File: config.mk
export PLATFORM = asap7
export DESIGN_NAME = receive_uart
export DESIGN_NICKNAME = d
export VERILOG_FILES = /design/src/rtl/receive_uart_pkg.sv /design/src/rtl/receive_uart_sync_2ff.sv /design/src/rtl/receive_uart.sv
export SDC_FILE = /design/constraint.sdc
export NUM_CORES = 1
export LEC_CHECK = 0
export BUFFER_PORTS_ARGS = -buffer_cell BUFx2_ASAP7_75t_R
export CORE_ASPECT_RATIO = 0.7
export CORE_MARGIN = 2
export CORE_UTILIZATION = 30
export CORNER = TC
export CTS_CLUSTER_SIZE = 40
export DETAILED_ROUTE_END_ITERATION = 12
export PLACE_DENSITY_LB_ADDON = 0.3
export SYNTH_ARGS = -nofsm -noshare
export SYNTH_HDL_FRONTEND = slang
export SYNTH_HIERARCHICAL = 1
export SYNTH_MINIMUM_KEEP_SIZE = 0
export SYNTH_SLANG_ARGS = --single-unit
File: constraint.sdc
# times in ps, capacitances in fF
create_clock -name clock -period 250 [get_ports clock]
set_clock_uncertainty 20 [all_clocks]
set_input_delay 25 -clock clock [delete_from_list [all_inputs] [get_ports clock]]
set_output_delay 25 -clock clock [all_outputs]
set_load 2 [all_outputs]
File: src/rtl/receive_uart_pkg.sv
// Shared UART frame definitions: receiver FSM encoding and 8N1 frame constants.
package receive_uart_pkg;

    typedef enum logic [2:0] {
        ST_IDLE,
        ST_START,
        ST_DATA,
        ST_STOP,
        ST_WAIT_HIGH
    } rx_state_e;

    localparam int   DATA_BITS   = 8;
    localparam logic START_LEVEL = 1'b0;
    localparam logic STOP_LEVEL  = 1'b1;

    // Width of a down-counter able to hold cpb-1.
    function automatic int cnt_width(input int cpb);
        return (cpb <= 2) ? 1 : $clog2(cpb);
    endfunction

endpackage

File: src/rtl/receive_uart_sync_2ff.sv
// Two-flop synchronizer for an asynchronous level; resets to the idle-high value.
module sync_2ff (
    input  logic clock,
    input  logic reset,
    input  logic d,
    output logic q
);

    logic meta_q;
    logic sync_q;

    // Two back-to-back flops; the first may go metastable, the second filters it.
    always_ff @(posedge clock or posedge reset) begin
        if (reset) begin
            meta_q <= 1'b1;
            sync_q <= 1'b1;
        end else begin
            meta_q <= d;
            sync_q <= meta_q;
        end
    end

    assign q = sync_q;

endmodule

File: src/rtl/receive_uart.sv
// 8N1 UART receiver: mid-bit sampling, level-valid handshake, error/overrun pulses.
module receive_uart
    import receive_uart_pkg::*;
#(
    parameter int CLOCKS_PER_BIT = 10
) (
    input  logic       clock,
    input  logic       reset,
    input  logic       rx,
    output logic [7:0] rxdata,
    output logic       rxvalid,
    input  logic       rxack,
    output logic       rxerror,
    output logic       rxoverrun
);

    localparam int CW = cnt_width(CLOCKS_PER_BIT);
    localparam int IW = $clog2(DATA_BITS);

    // Half a bit puts the start-bit check at its centre; whole bits from there on.
    localparam logic [CW-1:0] HALF_BIT = CW'(CLOCKS_PER_BIT / 2 - 1);
    localparam logic [CW-1:0] FULL_BIT = CW'(CLOCKS_PER_BIT - 1);
    localparam logic [IW-1:0] LAST_IDX = IW'(DATA_BITS - 1);

    logic                 rx_s;
    rx_state_e            state_q;
    logic [CW-1:0]        cnt_q;
    logic [IW-1:0]        idx_q;
    logic [DATA_BITS-1:0] shreg_q;
    logic [7:0]           rxdata_q;
    logic                 rxvalid_q;
    logic                 rxerror_q;
    logic                 rxoverrun_q;
    logic                 cnt_zero;

    sync_2ff u_sync (
        .clock (clock),
        .reset (reset),
        .d     (rx),
        .q     (rx_s)
    );

    assign cnt_zero = (cnt_q == '0);

    // Receive FSM with registered outputs; every non-idle state counts down and acts at zero.
    always_ff @(posedge clock or posedge reset) begin
        if (reset) begin
            state_q     <= ST_IDLE;
            cnt_q       <= '0;
            idx_q       <= '0;
            shreg_q     <= '0;
            rxdata_q    <= 8'h00;
            rxvalid_q   <= 1'b0;
            rxerror_q   <= 1'b0;
            rxoverrun_q <= 1'b0;
        end else begin
            rxerror_q   <= 1'b0;
            rxoverrun_q <= 1'b0;
            if (rxack && rxvalid_q)
                rxvalid_q <= 1'b0;
            if (state_q != ST_IDLE && !cnt_zero)
                cnt_q <= cnt_q - 1'b1;

            case (state_q)
                ST_IDLE: begin
                    if (rx_s == START_LEVEL) begin
                        state_q <= ST_START;
                        cnt_q   <= HALF_BIT;
                    end
                end
                ST_START: begin
                    if (cnt_zero) begin
                        if (rx_s == START_LEVEL) begin
                            state_q <= ST_DATA;
                            idx_q   <= '0;
                            cnt_q   <= FULL_BIT;
                        end else begin
                            // Low pulse shorter than half a bit: treat as noise.
                            state_q <= ST_IDLE;
                        end
                    end
                end
                ST_DATA: begin
                    if (cnt_zero) begin
                        shreg_q[idx_q] <= rx_s;
                        cnt_q          <= FULL_BIT;
                        if (idx_q == LAST_IDX)
                            state_q <= ST_STOP;
                        else
                            idx_q <= idx_q + 1'b1;
                    end
                end
                ST_STOP: begin
                    if (cnt_zero) begin
                        if (rx_s == STOP_LEVEL) begin
                            // An ack in this same cycle frees the slot, so no overrun.
                            rxdata_q    <= shreg_q;
                            rxvalid_q   <= 1'b1;
                            rxoverrun_q <= rxvalid_q && !rxack;
                            state_q     <= ST_IDLE;
                        end else begin
                            rxerror_q <= 1'b1;
                            state_q   <= ST_WAIT_HIGH;
                        end
                    end
                end
                ST_WAIT_HIGH: begin
                    // Hold off until the line recovers so a break reports only once.
                    if (rx_s == STOP_LEVEL)
                        state_q <= ST_IDLE;
                end
                default: state_q <= ST_IDLE;
            endcase
        end
    end

    assign rxdata    = rxdata_q;
    assign rxvalid   = rxvalid_q;
    assign rxerror   = rxerror_q;
    assign rxoverrun = rxoverrun_q;

endmodule
## Word-level counts from Yosys, hierarchy flattened

Cells that the tools add are included.

- Muxes and demuxes: 33
- Equal/unequal tests: 13
- Add/subtract/negate cells: 2
- Reduce and logical (&&, ||, !) cells: 14
- $lt $le $gt $ge: 2

Operators with widths:

| operator | count |
|---|---|
| $mux W3 | 11 |
| $mux W4 | 5 |
| $pmux W3 S5 | 1 |
| $ne A2 B2 Y1 const B | 7 |
| $pmux W4 S3 | 1 |
| $mux W1 | 11 |
| $bwmux W8 | 1 |
| $eq A3 B2 Y1 const B | 2 |
| $eq A3 B3 Y1 const B | 2 |
| $pmux W3 S2 | 1 |
| $reduce_and A6 Y1 | 1 |
| $reduce_and A5 Y1 | 1 |
| $logic_and A1 B1 Y1 | 4 |
| $logic_not A4 Y1 | 1 |
| $lt A3 B4 Y1 const B | 1 |
| $sub A4 B1 Y4 const B | 1 |
| $add A3 B1 Y3 const B | 1 |
| $demux W1 S3 | 1 |
| $eq A3 B1 Y1 const B | 1 |
| $ge A3 B1 Y1 const B | 1 |
| $logic_not A3 Y1 | 1 |
| $reduce_and A3 Y1 | 1 |
| $reduce_bool A3 Y1 | 1 |
| $logic_not A1 Y1 | 2 |
| other kinds (4) | 4 |

- Output and inout bits: 11
- Register bits after elaboration: 31

## Depth between registers and ports, before layout

Gate-level depths: netlist (run 1).

- Depth in word-level cells: 7
- Mapped depth: 6

## By module

Netlist (run 1), hierarchy kept.

Modules (own cells, without submodules):

| module | times used | cells each | area an instance (um^2) |
|---|---|---|---|
| receive_uart | 1 | 164 | 23.080 |
| sync_2ff | 1 | 6 | 1.021 |

## Least setup slack after synthesis (run 1)

Ideal clock, no wire load.

- Kind: flip-flop to flip-flop
- Start: register cnt_q[1]
- End: register rxoverrun_q (netlist: rxoverrun)
- Clock period less this slack: 275.2 ps
- Arrival: 235.2 ps
- Cell stages (with the launch flop): 7
- Data required time: 210.0 ps
- Path buffers: 3
- Path slack: -25.2 ps
- Path through: DFFASRHQNx1 > AND4x1 > BUFx6f > AND4x1 > BUFx6f > BUFx12f > AND3x2

- Word-level cells in the longest chain between the ends: 3

Ends and longest elaborated chain:

| item | line | source |
|---|---|---|
| from (decl) | receive_uart.sv:27 | `logic [CW-1:0] cnt_q;` |
| from (signal assigned) | receive_uart.sv:62 | `cnt_q <= cnt_q - 1'b1;` |
| $logic_not A4 Y1 | receive_uart.sv:43 | `assign cnt_zero = (cnt_q == '0);` |
| $mux W1 | receive_uart.sv:94 | `if (cnt_zero) begin` |
| $mux W1 | receive_uart.sv:64 | `case (state_q)` |
| to (signal assigned) | receive_uart.sv:99 | `rxoverrun_q <= rxvalid_q && !rxack;` |
| to (decl) | receive_uart.sv:33 | `logic rxoverrun_q;` |

Every way passes these cells.
A chain may end at the register's enable or synchronous reset.

## Worst setup path in the final report (run 1)

- Start: register cnt_q[3]
- End: register shreg_q[3]

- Word-level cells in the longest chain between the ends: 2

Ends and longest elaborated chain:

| item | line | source |
|---|---|---|
| $logic_not A4 Y1 | receive_uart.sv:43 |  |
| $reduce_and A2 Y1 (no source line) | n/a |  |
| to (signal, indexed assignment) | receive_uart.sv:85 | `shreg_q[idx_q] <= rx_s;` |
| to (decl) | receive_uart.sv:29 | `logic [DATA_BITS-1:0] shreg_q;` |

Every way passes these cells.

==> results of run 1 <==
Yosys cell counts:
cell type    number
NAND3x1           1
NOR2x1            5
DFFASRHQNx1      31
INVx3             3
AND4x1            5
OR2x2             2
OR3x1             2
AND5x1            3
AOI21x1           7
BUFx2             5
OAI21x1           3
OA211x2           1
OR5x1             2
AND2x2            6
AND4x2            1
AOI211x1          1
BUFx6f            2
OA21x2           18
AO32x1            1
AO21x1            7
AO221x1           2
BUFx3             2
AND3x1           13
NAND2x1          17
TIEHIx1           2
AND3x2            1
AO22x1            1
INVx1            25
BUFx12f           1
per-layer routing:
metal | vias to the layer above | share of wire (%) | GRT usage, % | routed length [um]
M7 | - | 0 | 0 | 0
M6 | 0 | 0 | 0 | 0
M3 | 58 | 41 | 4.83 | 170
M2 | 885 | 48 | 8.28 | 200
M1 | 668 | - | - | -
M5 | 0 | 1.2 | 0.851 | 5
M4 | 8 | 9.2 | 1.50 | 38
flip-flops by register name, summed over array words and instances, names as in the netlist, 3 cells and up:
signal,flops
shreg_q,8
cnt_q,4
rxdata,8
state_q,3
idx_q,3
how the worst min path moves through the flow:
stage | start | endpoint | slack, ps | cells after the start
floorplan | reset | u_sync/meta_q$_DFF_PP1_ | -16 | 1
global placement | reset | u_sync/meta_q$_DFF_PP1_ | 6 | 2
detailed placement | reset | u_sync/meta_q$_DFF_PP1_ | 7 | 2
CTS | rxack | rxoverrun$_DFF_PP0_ | 2 | 5
global route | rxack | rxoverrun$_DFF_PP0_ | 3 | 5
finish | rxack | rxoverrun$_DFF_PP0_ | 4 | 5
final cells by class:
type	count	area [um^2]	area share [%]
timing repair buffer	42	3.44	11.4
sequential	31	11.8	38.8
multi-input combinational	99	9.87	32.6
tap	54	1.57	5.20
tie	31	1.36	4.48
clock inverter	1	0.0729	0.241
inverter	28	1.31	4.34
clock buffer	7	0.889	2.94
kinds of logic (layout without fill, tap and decap cells):
logic type,count (synthesis),after routing,synth area share (%)
AO/OA/AOI/OAI,41,41,18.5
buffers and inverters,38,78,9.98
flip-flops,31,31,48.8
other,2,31,0.363
AND/OR/NAND/NOR,58,58,22.4
power groups by stage:
stage               logic (uW)  clock network (uW)  registers [uW]
floorplan                  245                   0             222
global placement           320                   0             224
detailed placement         318                   0             224
CTS                        325                 121             221
global route               341                 126             224
finish                     324                 119             220
stage by stage:
stage	setup WS [ps]	util [%]
finish	3.67	39.0
global route	-2.46	39.0
CTS	2.00	39.0
detailed placement	2.01	36.7
global placement	7.41	36.7
floorplan	-22.6	-
critical path, delay by kind of cell, from the launching register on:
| kind | cells | cell delay (ps) |
|---|---|---|
| buf+inv | 1 | 28 |
| flops | 1 | 61 |
| simple gates | 3 | 121 |
| compound gates | 1 | 10 |
what timing repair did:
| item | in CTS | in global routing |
|---|---|---|
| setup buffers | 1 | 0 |
| hold endpoints to repair | 34 | 0 |
| hold buffers | 10 | 0 |
| endpoints found under the setup margin | 1 | 4 |
| pin swaps | 0 | 3 |
==> results.sh, run 1 <==
export IMPL_dp_hpwl_um=309
export IMPL_drt_vias_per_instance=5.53
export IMPL_cp_max_fo=7
export IMPL_nNetsFinal=242
export IMPL_placedCellCount=274
export IMPL_r2r_start="cnt_q[3]$_DFF_PP0_"
export IMPL_p_sw_uw=247
export IMPL_hp_class="in -> reg"
export IMPL_cts_resized=0
export IMPL_drv_slew=0
export IMPL_power_density_mw_per_mm2=21900
export IMPL_numClockSinks=31
export IMPL_wl_um=414
export IMPL_dieHeight_um=11.5
export IMPL_syn_to_final_growth_pct=25.6
export IMPL_tns_ps=0
export IMPL_cts_tree="built"
export IMPL_tightest_slew_ps=92.3
export IMPL_die_area_um2=169
export IMPL_pwr_share_seq_pct=33.3
export IMPL_gp_congestion=0.541
export IMPL_first_pass_iters=2
export IMPL_vias=1619
export IMPL_cp_start_kind="register"
export IMPL_avgSynthCellArea_um2=0.142
export IMPL_die_w_um=14.7
export IMPL_cp_slowest_cell="DFFASRHQNx1"
export IMPL_synth_top_area_cell="DFFASRHQNx1"
export IMPL_grt_pass1_vias=1409
export IMPL_finalPower_uw=663
export IMPL_internal_power_uw=416
export IMPL_reg2reg_depth=5
export IMPL_grt_usage_pct=3.12
export IMPL_rr_endpoint="shreg_q[3]$_DFFE_PP0P_"
export IMPL_switching_share_pct=37.2
export IMPL_clockRootBuffer="BUFx4"
export IMPL_synth_area_um2=24.1
export IMPL_clkLatencyLatePin_ps=54
export IMPL_fp_row_count=27
export IMPL_drive_gt1_share_pct=34.7
export IMPL_status="complete, no violations"
export IMPL_start_util_pct=31.1
export IMPL_ios=15
export IMPL_startpoint="cnt_q[3]$_DFF_PP0_"
export IMPL_final_cells=293
export IMPL_clock_power_share_pct=17.9
export IMPL_fin_area_um2=30.3
export IMPL_dr_first_iter_drc_count=23
export IMPL_slew_limit_headroom_pct=71.2
export IMPL_h_tree_depth=2
export IMPL_finalCriticalPeriod_ps=246
export IMPL_mostFrequentLayoutCells="DFFASRHQNx1, TIEHIx1, INVx1"
export IMPL_path_clk_slew_ps=21
export IMPL_fin_hold_ws_ps=3.81
export IMPL_grt_first_pass_wirelength_um=676
export IMPL_grt_overflow_total=0
export IMPL_remaining_drc_errors=0
export IMPL_fin_crit_sh_pct=98.5
export IMPL_cp_cell_sequence="AND4x1 -> BUFx3 -> AND4x2 -> AND3x1 -> AOI21x1"
export IMPL_detail_route_antenna_nets=0
export IMPL_cap_violations=0
export IMPL_worstPathRequired_ps=278
export IMPL_vdd_drop_max_mv=6.68
export IMPL_placed_area_um2=28.5
export IMPL_slowest_delay_ps=61
export IMPL_synth_ff_latch_count=31
export IMPL_crit_end="shreg_q[3]$_DFFE_PP0P_"
export IMPL_rsz0062_at_grt="true"
export IMPL_rrSetupSlack_ps=4
export IMPL_seq_area_frac_synth_pct=48.8
export IMPL_cts_max_path_buffers=2
export IMPL_leakage_uw=0.0212
export IMPL_wl_per_cell_um=1.41
export IMPL_worstSetupPathType="reg -> reg"
export IMPL_syn_instance_count=170
export IMPL_cts_made_buffers=5
export IMPL_cp_data_arrival_time_ps=274
export IMPL_grt_max_degree=30
export IMPL_hold_violations=0
export IMPL_yosys_warnings=33
export IMPL_combPwrFrac_pct=48.8
export IMPL_max_freq_ghz=4.06
export IMPL_synthDistinctLibCells=29
export IMPL_synthDominantCellAreaShare_pct=48.8
export IMPL_nFillCells=403
export IMPL_io_buffers=14
export IMPL_num_antenna_cells=0
export IMPL_setup_viol=0
export IMPL_end_kind="register"
export IMPL_core_um2=77.6
export IMPL_synth_area_leaders="DFFASRHQNx1, OA21x2, NAND2x1"
(Power assumes the default switching activity.)
==> run 2: changes to the inputs <==
--- a/config.mk
+++ b/config.mk
@@ -6,7 +6,6 @@
 export NUM_CORES = 1
 export LEC_CHECK = 0
 export BUFFER_PORTS_ARGS = -buffer_cell BUFx2_ASAP7_75t_R
-export CORE_ASPECT_RATIO = 0.7
 export CORE_MARGIN = 2
 export CORE_UTILIZATION = 30
 export CORNER = TC
==> results.sh, run 2 (synthesized netlist as in run 1, its figures left out) <==
export IMPL_cp_slowest_cell="DFFASRHQNx1"
export IMPL_drv_slew=0
export IMPL_cp_max_fo=7
export IMPL_numClockSinks=31
export IMPL_cts_max_path_buffers=2
export IMPL_syn_to_final_growth_pct=27.8
export IMPL_vdd_drop_max_mv=3.88
export IMPL_die_w_um=13.0
export IMPL_die_area_um2=168
export IMPL_nNetsFinal=246
export IMPL_wl_m2_um=180
export IMPL_placed_area_um2=28.9
export IMPL_nFillCells=392
export IMPL_fin_area_um2=30.8
export IMPL_tightest_slew_ps=88.7
export IMPL_end_kind="register"
export IMPL_dp_hpwl_um=304
export IMPL_remaining_drc_errors=0
export IMPL_wl_m4_um=33
export IMPL_placedCellCount=285
export IMPL_slowest_delay_ps=64
export IMPL_h_tree_depth=2
export IMPL_cp_data_arrival_time_ps=271
export IMPL_slew_limit_headroom_pct=72.3
export IMPL_io_buffers=14
export IMPL_wl_um=422
export IMPL_cts_tree="built"
export IMPL_grt_max_degree=30
export IMPL_final_cells=307
export IMPL_grt_pass1_vias=1566
export IMPL_worstSetupPathType="reg -> reg"
export IMPL_drive_gt1_share_pct=36.2
export IMPL_first_pass_iters=2
export IMPL_clockRootBuffer="BUFx2"
export IMPL_hold_violations=0
export IMPL_hp_class="in -> async"
export IMPL_fin_crit_sh_pct=98.0
export IMPL_mostFrequentLayoutCells="BUFx2, DFFASRHQNx1, TIEHIx1"
export IMPL_dieHeight_um=13.0
export IMPL_finalPower_uw=656
export IMPL_rsz0062_at_grt="true"
export IMPL_p_sw_uw=250
export IMPL_clock_power_share_pct=15.3
export IMPL_grt_usage_pct=3.23
export IMPL_combPwrFrac_pct=51.2
export IMPL_cts_made_buffers=5
export IMPL_fp_row_count=32
export IMPL_pwr_share_seq_pct=33.5
export IMPL_grt_first_pass_wirelength_um=707
export IMPL_switching_share_pct=38.1
export IMPL_num_antenna_cells=0
export IMPL_drt_vias_per_instance=5.32
export IMPL_dr_first_iter_drc_count=25
export IMPL_vias=1634
export IMPL_internal_power_uw=406
export IMPL_start_util_pct=31.3
export IMPL_worstPathRequired_ps=276
export IMPL_cp_start_kind="register"
export IMPL_status="complete, no violations"
export IMPL_path_clk_slew_ps=30
export IMPL_ios=15
export IMPL_grt_overflow_total=0
export IMPL_crit_top_cell="AND4x2"
export IMPL_clkLatencyLatePin_ps=51
export IMPL_finalCriticalPeriod_ps=245
export IMPL_leakage_uw=0.0215
export IMPL_core_um2=77.0
export IMPL_cap_violations=0
export IMPL_setup_viol=0
export IMPL_route_m3_wl_um=199
export IMPL_detail_route_antenna_nets=0
export IMPL_gp_congestion=0.517
export IMPL_cp_cell_sequence="AND4x2 -> BUFx6f -> AND4x2 -> AND3x1 -> AOI21x1"
export IMPL_wl_per_cell_um=1.37
export IMPL_power_density_mw_per_mm2=21300
export IMPL_max_freq_ghz=4.08
run 2: final timing paths:
kind | from | to | slack [ps] | cells past startpoint
max | cnt_q[2]$_DFF_PP0_ | shreg_q[3]$_DFFE_PP0P_ | 5 | 5
min | reset | u_sync/meta_q$_DFF_PP1_ | 15 | 6
max reg2reg | cnt_q[2]$_DFF_PP0_ | shreg_q[3]$_DFFE_PP0P_ | 5 | 5
min reg2reg | u_sync/meta_q$_DFF_PP1_ | u_sync/q$_DFF_PP1_ | 31 | 1
max in group asynchronous | reset | rxdata[4]$_DFFE_PP0P_ | 162 | 5
min in group clock | rxack | rxoverrun$_DFF_PP0_ | 18 | 6
run 2: power groups by stage:
stage	Clock [uW]	Sequential, uW	Combinational, uW
3_5_place_dp	0	225	325
3_3_place_gp	0	224	324
5_1_grt	107	223	355
4_1_cts	103	220	332
6_report	100	220	336
2_1_floorplan	0	222	245
run 2: layout make-up:
type | instances | area, um^2 | area share, %
sequential | 31 | 11.8 | 38.2
clock buffer | 7 | 0.714 | 2.32
tap | 64 | 1.87 | 6.06
inverter | 28 | 1.31 | 4.26
timing repair buffer | 46 | 3.82 | 12.4
clock inverter | 1 | 0.0875 | 0.284
multi-input combinational | 99 | 9.89 | 32.1
tie | 31 | 1.36 | 4.40
run 2: worst max-delay path: cells and delay by family, from the launching register on:
kind                   cells  cell delay (ps)
buffers and inverters      1               23
AND/OR/NAND/NOR            3              122
flip-flops                 1               64
AO/OA/AOI/OAI              1               10
run 2: layer usage:
layer | global-route usage [%] | share of wire, % | up-vias
M1 | - | - | 676
M2 | 7.21 | 43 | 893
M3 | 6.12 | 47 | 54
M4 | 1.38 | 7.8 | 11
M5 | 1.12 | 1.9 | 0
M6 | 0 | 0 | 0
M7 | 0 | 0 | -
run 2: what timing repair did:
action	in CTS	in global routing
gates resized for setup	0	1
setup buffers	1	1
cloned	0	1
hold buffers	10	1
endpoints found under the hold margin	34	1
pin swaps	1	0
setup endpoints to repair	3	8
run 2: per-stage QoR:
step           util [%]  setup WS, ps  TNS [ps]  hold slack (ps)
2_1_floorplan         -         -22.6      -201            -16.0
3_3_place_gp       37.6          6.41         0             6.34
3_5_place_dp       37.6          2.39         0             6.40
4_1_cts            39.7          1.45         0            0.644
5_1_grt            40.0         -1.13     -1.13             13.2
6_report           40.0          4.94         0             15.1
==> run 3: changes to the inputs <==
--- a/config.mk
+++ b/config.mk
@@ -5,7 +5,7 @@
 export SDC_FILE = /design/constraint.sdc
 export NUM_CORES = 1
 export LEC_CHECK = 0
-export BUFFER_PORTS_ARGS = -buffer_cell BUFx2_ASAP7_75t_R
+export BUFFER_PORTS_ARGS = -buffer_cell BUFx4_ASAP7_75t_R
 export CORE_MARGIN = 2
 export CORE_UTILIZATION = 30
 export CORNER = TC
==> results.sh, run 3 (synthesized netlist as in run 1, its figures left out) <==
export IMPL_grt_busiest_layer="M2"
export IMPL_first_pass_iters=2
export IMPL_final_cells=305
export IMPL_ios=15
export IMPL_cp_cell_sequence="AND4x2 -> BUFx6f -> AND4x2 -> AND3x1 -> AOI21x1"
export IMPL_status="complete, no violations"
export IMPL_die_w_um=13.0
export IMPL_drv_slew=0
export IMPL_hold_violations=0
export IMPL_dp_hpwl_um=305
export IMPL_leakage_uw=0.0225
export IMPL_fp_row_count=32
export IMPL_grt_first_pass_wirelength_um=721
export IMPL_gp_congestion=0.525
export IMPL_drt_vias_per_instance=5.64
export IMPL_setup_ws_ps=1.74
export IMPL_dr_first_iter_drc_count=28
export IMPL_slowest_delay_ps=68
export IMPL_finalCriticalPeriod_ps=248
export IMPL_cts_made_buffers=5
export IMPL_cts_tree="built"
export IMPL_grt_use_m3_pct=6.21
export IMPL_cp_max_fo=8
export IMPL_nNetsFinal=245
export IMPL_grt_max_degree=30
export IMPL_rsz0062_at_grt="true"
export IMPL_grt_usage_pct=3.36
export IMPL_die_area_um2=168
export IMPL_drive_gt1_share_pct=35.7
export IMPL_io_buffers=14
export IMPL_setup_viol=0
export IMPL_dieHeight_um=13.0
export IMPL_max_freq_ghz=4.03
export IMPL_finalPower_uw=681
export IMPL_worstPathRequired_ps=276
export IMPL_gr_usage_m2_pct=7.74
export IMPL_critPathBufInv=1
export IMPL_core_um2=77.0
export IMPL_placed_area_um2=29.4
export IMPL_detail_route_antenna_nets=0
export IMPL_vdd_drop_max_mv=3.60
export IMPL_pre_cts_ws_ps=1.68
export IMPL_wl_um=443
export IMPL_grt_overflow_total=0
export IMPL_h_tree_depth=2
export IMPL_power_density_mw_per_mm2=21900
export IMPL_crit_top_cell="AND4x2"
export IMPL_hp_class="in -> async"
export IMPL_cap_violations=0
export IMPL_cp_start_kind="register"
export IMPL_regArea_um2=11.8
export IMPL_fin_crit_sh_pct=99.3
export IMPL_grt_pass1_vias=1547
export IMPL_vias=1721
export IMPL_wl_per_cell_um=1.45
export IMPL_multi_input_area_um2=9.89
export IMPL_placedCellCount=286
export IMPL_syn_to_final_growth_pct=29.1
export IMPL_cp_slowest_cell="DFFASRHQNx1"
export IMPL_end_kind="register"
export IMPL_clkLatencyLatePin_ps=52
export IMPL_numClockSinks=31
export IMPL_cp_data_arrival_time_ps=274
export IMPL_cts_max_path_buffers=2
export IMPL_fin_area_um2=31.1
export IMPL_path_clk_slew_ps=33
export IMPL_num_antenna_cells=0
export IMPL_clockRootBuffer="BUFx2"
export IMPL_crit_family="simple AND/OR/NAND/NOR gates"
export IMPL_worstSetupPathType="reg -> reg"
export IMPL_grtUsagem4_pct=1.36
export IMPL_nFillCells=387
export IMPL_tightest_slew_ps=96.9
export IMPL_slew_limit_headroom_pct=69.7
export IMPL_start_util_pct=31.3
export IMPL_mostFrequentLayoutCells="DFFASRHQNx1, TIEHIx1, INVx1"
export IMPL_remaining_drc_errors=0
export IMPL_fin_hold_ws_ps=1.06
run 3: changes by cell type in the layout (fill, tap and decap cells not counted), sizes merged:
cell / delta
INV: -1
BUF: -1
run 3: repair_timing:
action,in CTS,in global routing
endpoints found under the hold margin,34,0
resized for setup,0,2
hold buffers,8,0
setup buffers,3,0
endpoints found under the setup margin,4,6
gates cloned,0,1
pin swaps,1,5
run 3: routing by layer:
metal	wire length, um	vias up
M7	0	-
M6	0	0
M5	10	0
M4	32	12
M3	207	63
M2	192	973
M1	-	673
run 3: where the power goes:
part           internal [uW]  switching, uW  leakage (uW)
Sequential               189           30.0       0.00493
Combinational            188            174        0.0167
Clock                   50.4           50.9      0.000887
Total                    427            255        0.0225
run 3: tightest hold or removal path, stage by stage:
cell and delay, ps:
BUFx2 15, BUFx4 24, INVx1 8, BUFx3 41
run 3: worst paths after layout:
check	startpoint	endpoint	slack [ps]	depth (start not counted)
max	cnt_q[0]$_DFF_PP0_	shreg_q[3]$_DFFE_PP0P_	2	5
min	reset	idx_q[2]$_DFFE_PP0P_	1	4
max reg2reg	cnt_q[0]$_DFF_PP0_	shreg_q[3]$_DFFE_PP0P_	2	5
min reg2reg	u_sync/meta_q$_DFF_PP1_	u_sync/q$_DFF_PP1_	24	1
max in group asynchronous	reset	cnt_q[0]$_DFF_PP0_	170	4
min in group clock	rxack	rxoverrun$_DFF_PP0_	9	5
run 3: final cells by class:
| class | count | area share (%) |
|---|---|---|
| tie cells | 31 | 4.36 |
| well taps | 64 | 6.00 |
| inverters | 28 | 4.22 |
| clock buffers | 7 | 2.39 |
| multi-input cells | 99 | 31.8 |
| flip-flops and latches | 31 | 37.8 |
| repair buffers | 45 | 13.5 |
run 3: through the flow:
step                utilization, %  TNS [ps]
finish                        40.4         0
floorplan                        -      -201
CTS                           40.3         0
detailed placement            38.2         0
global route                  40.4     -11.5
global placement              38.2         0
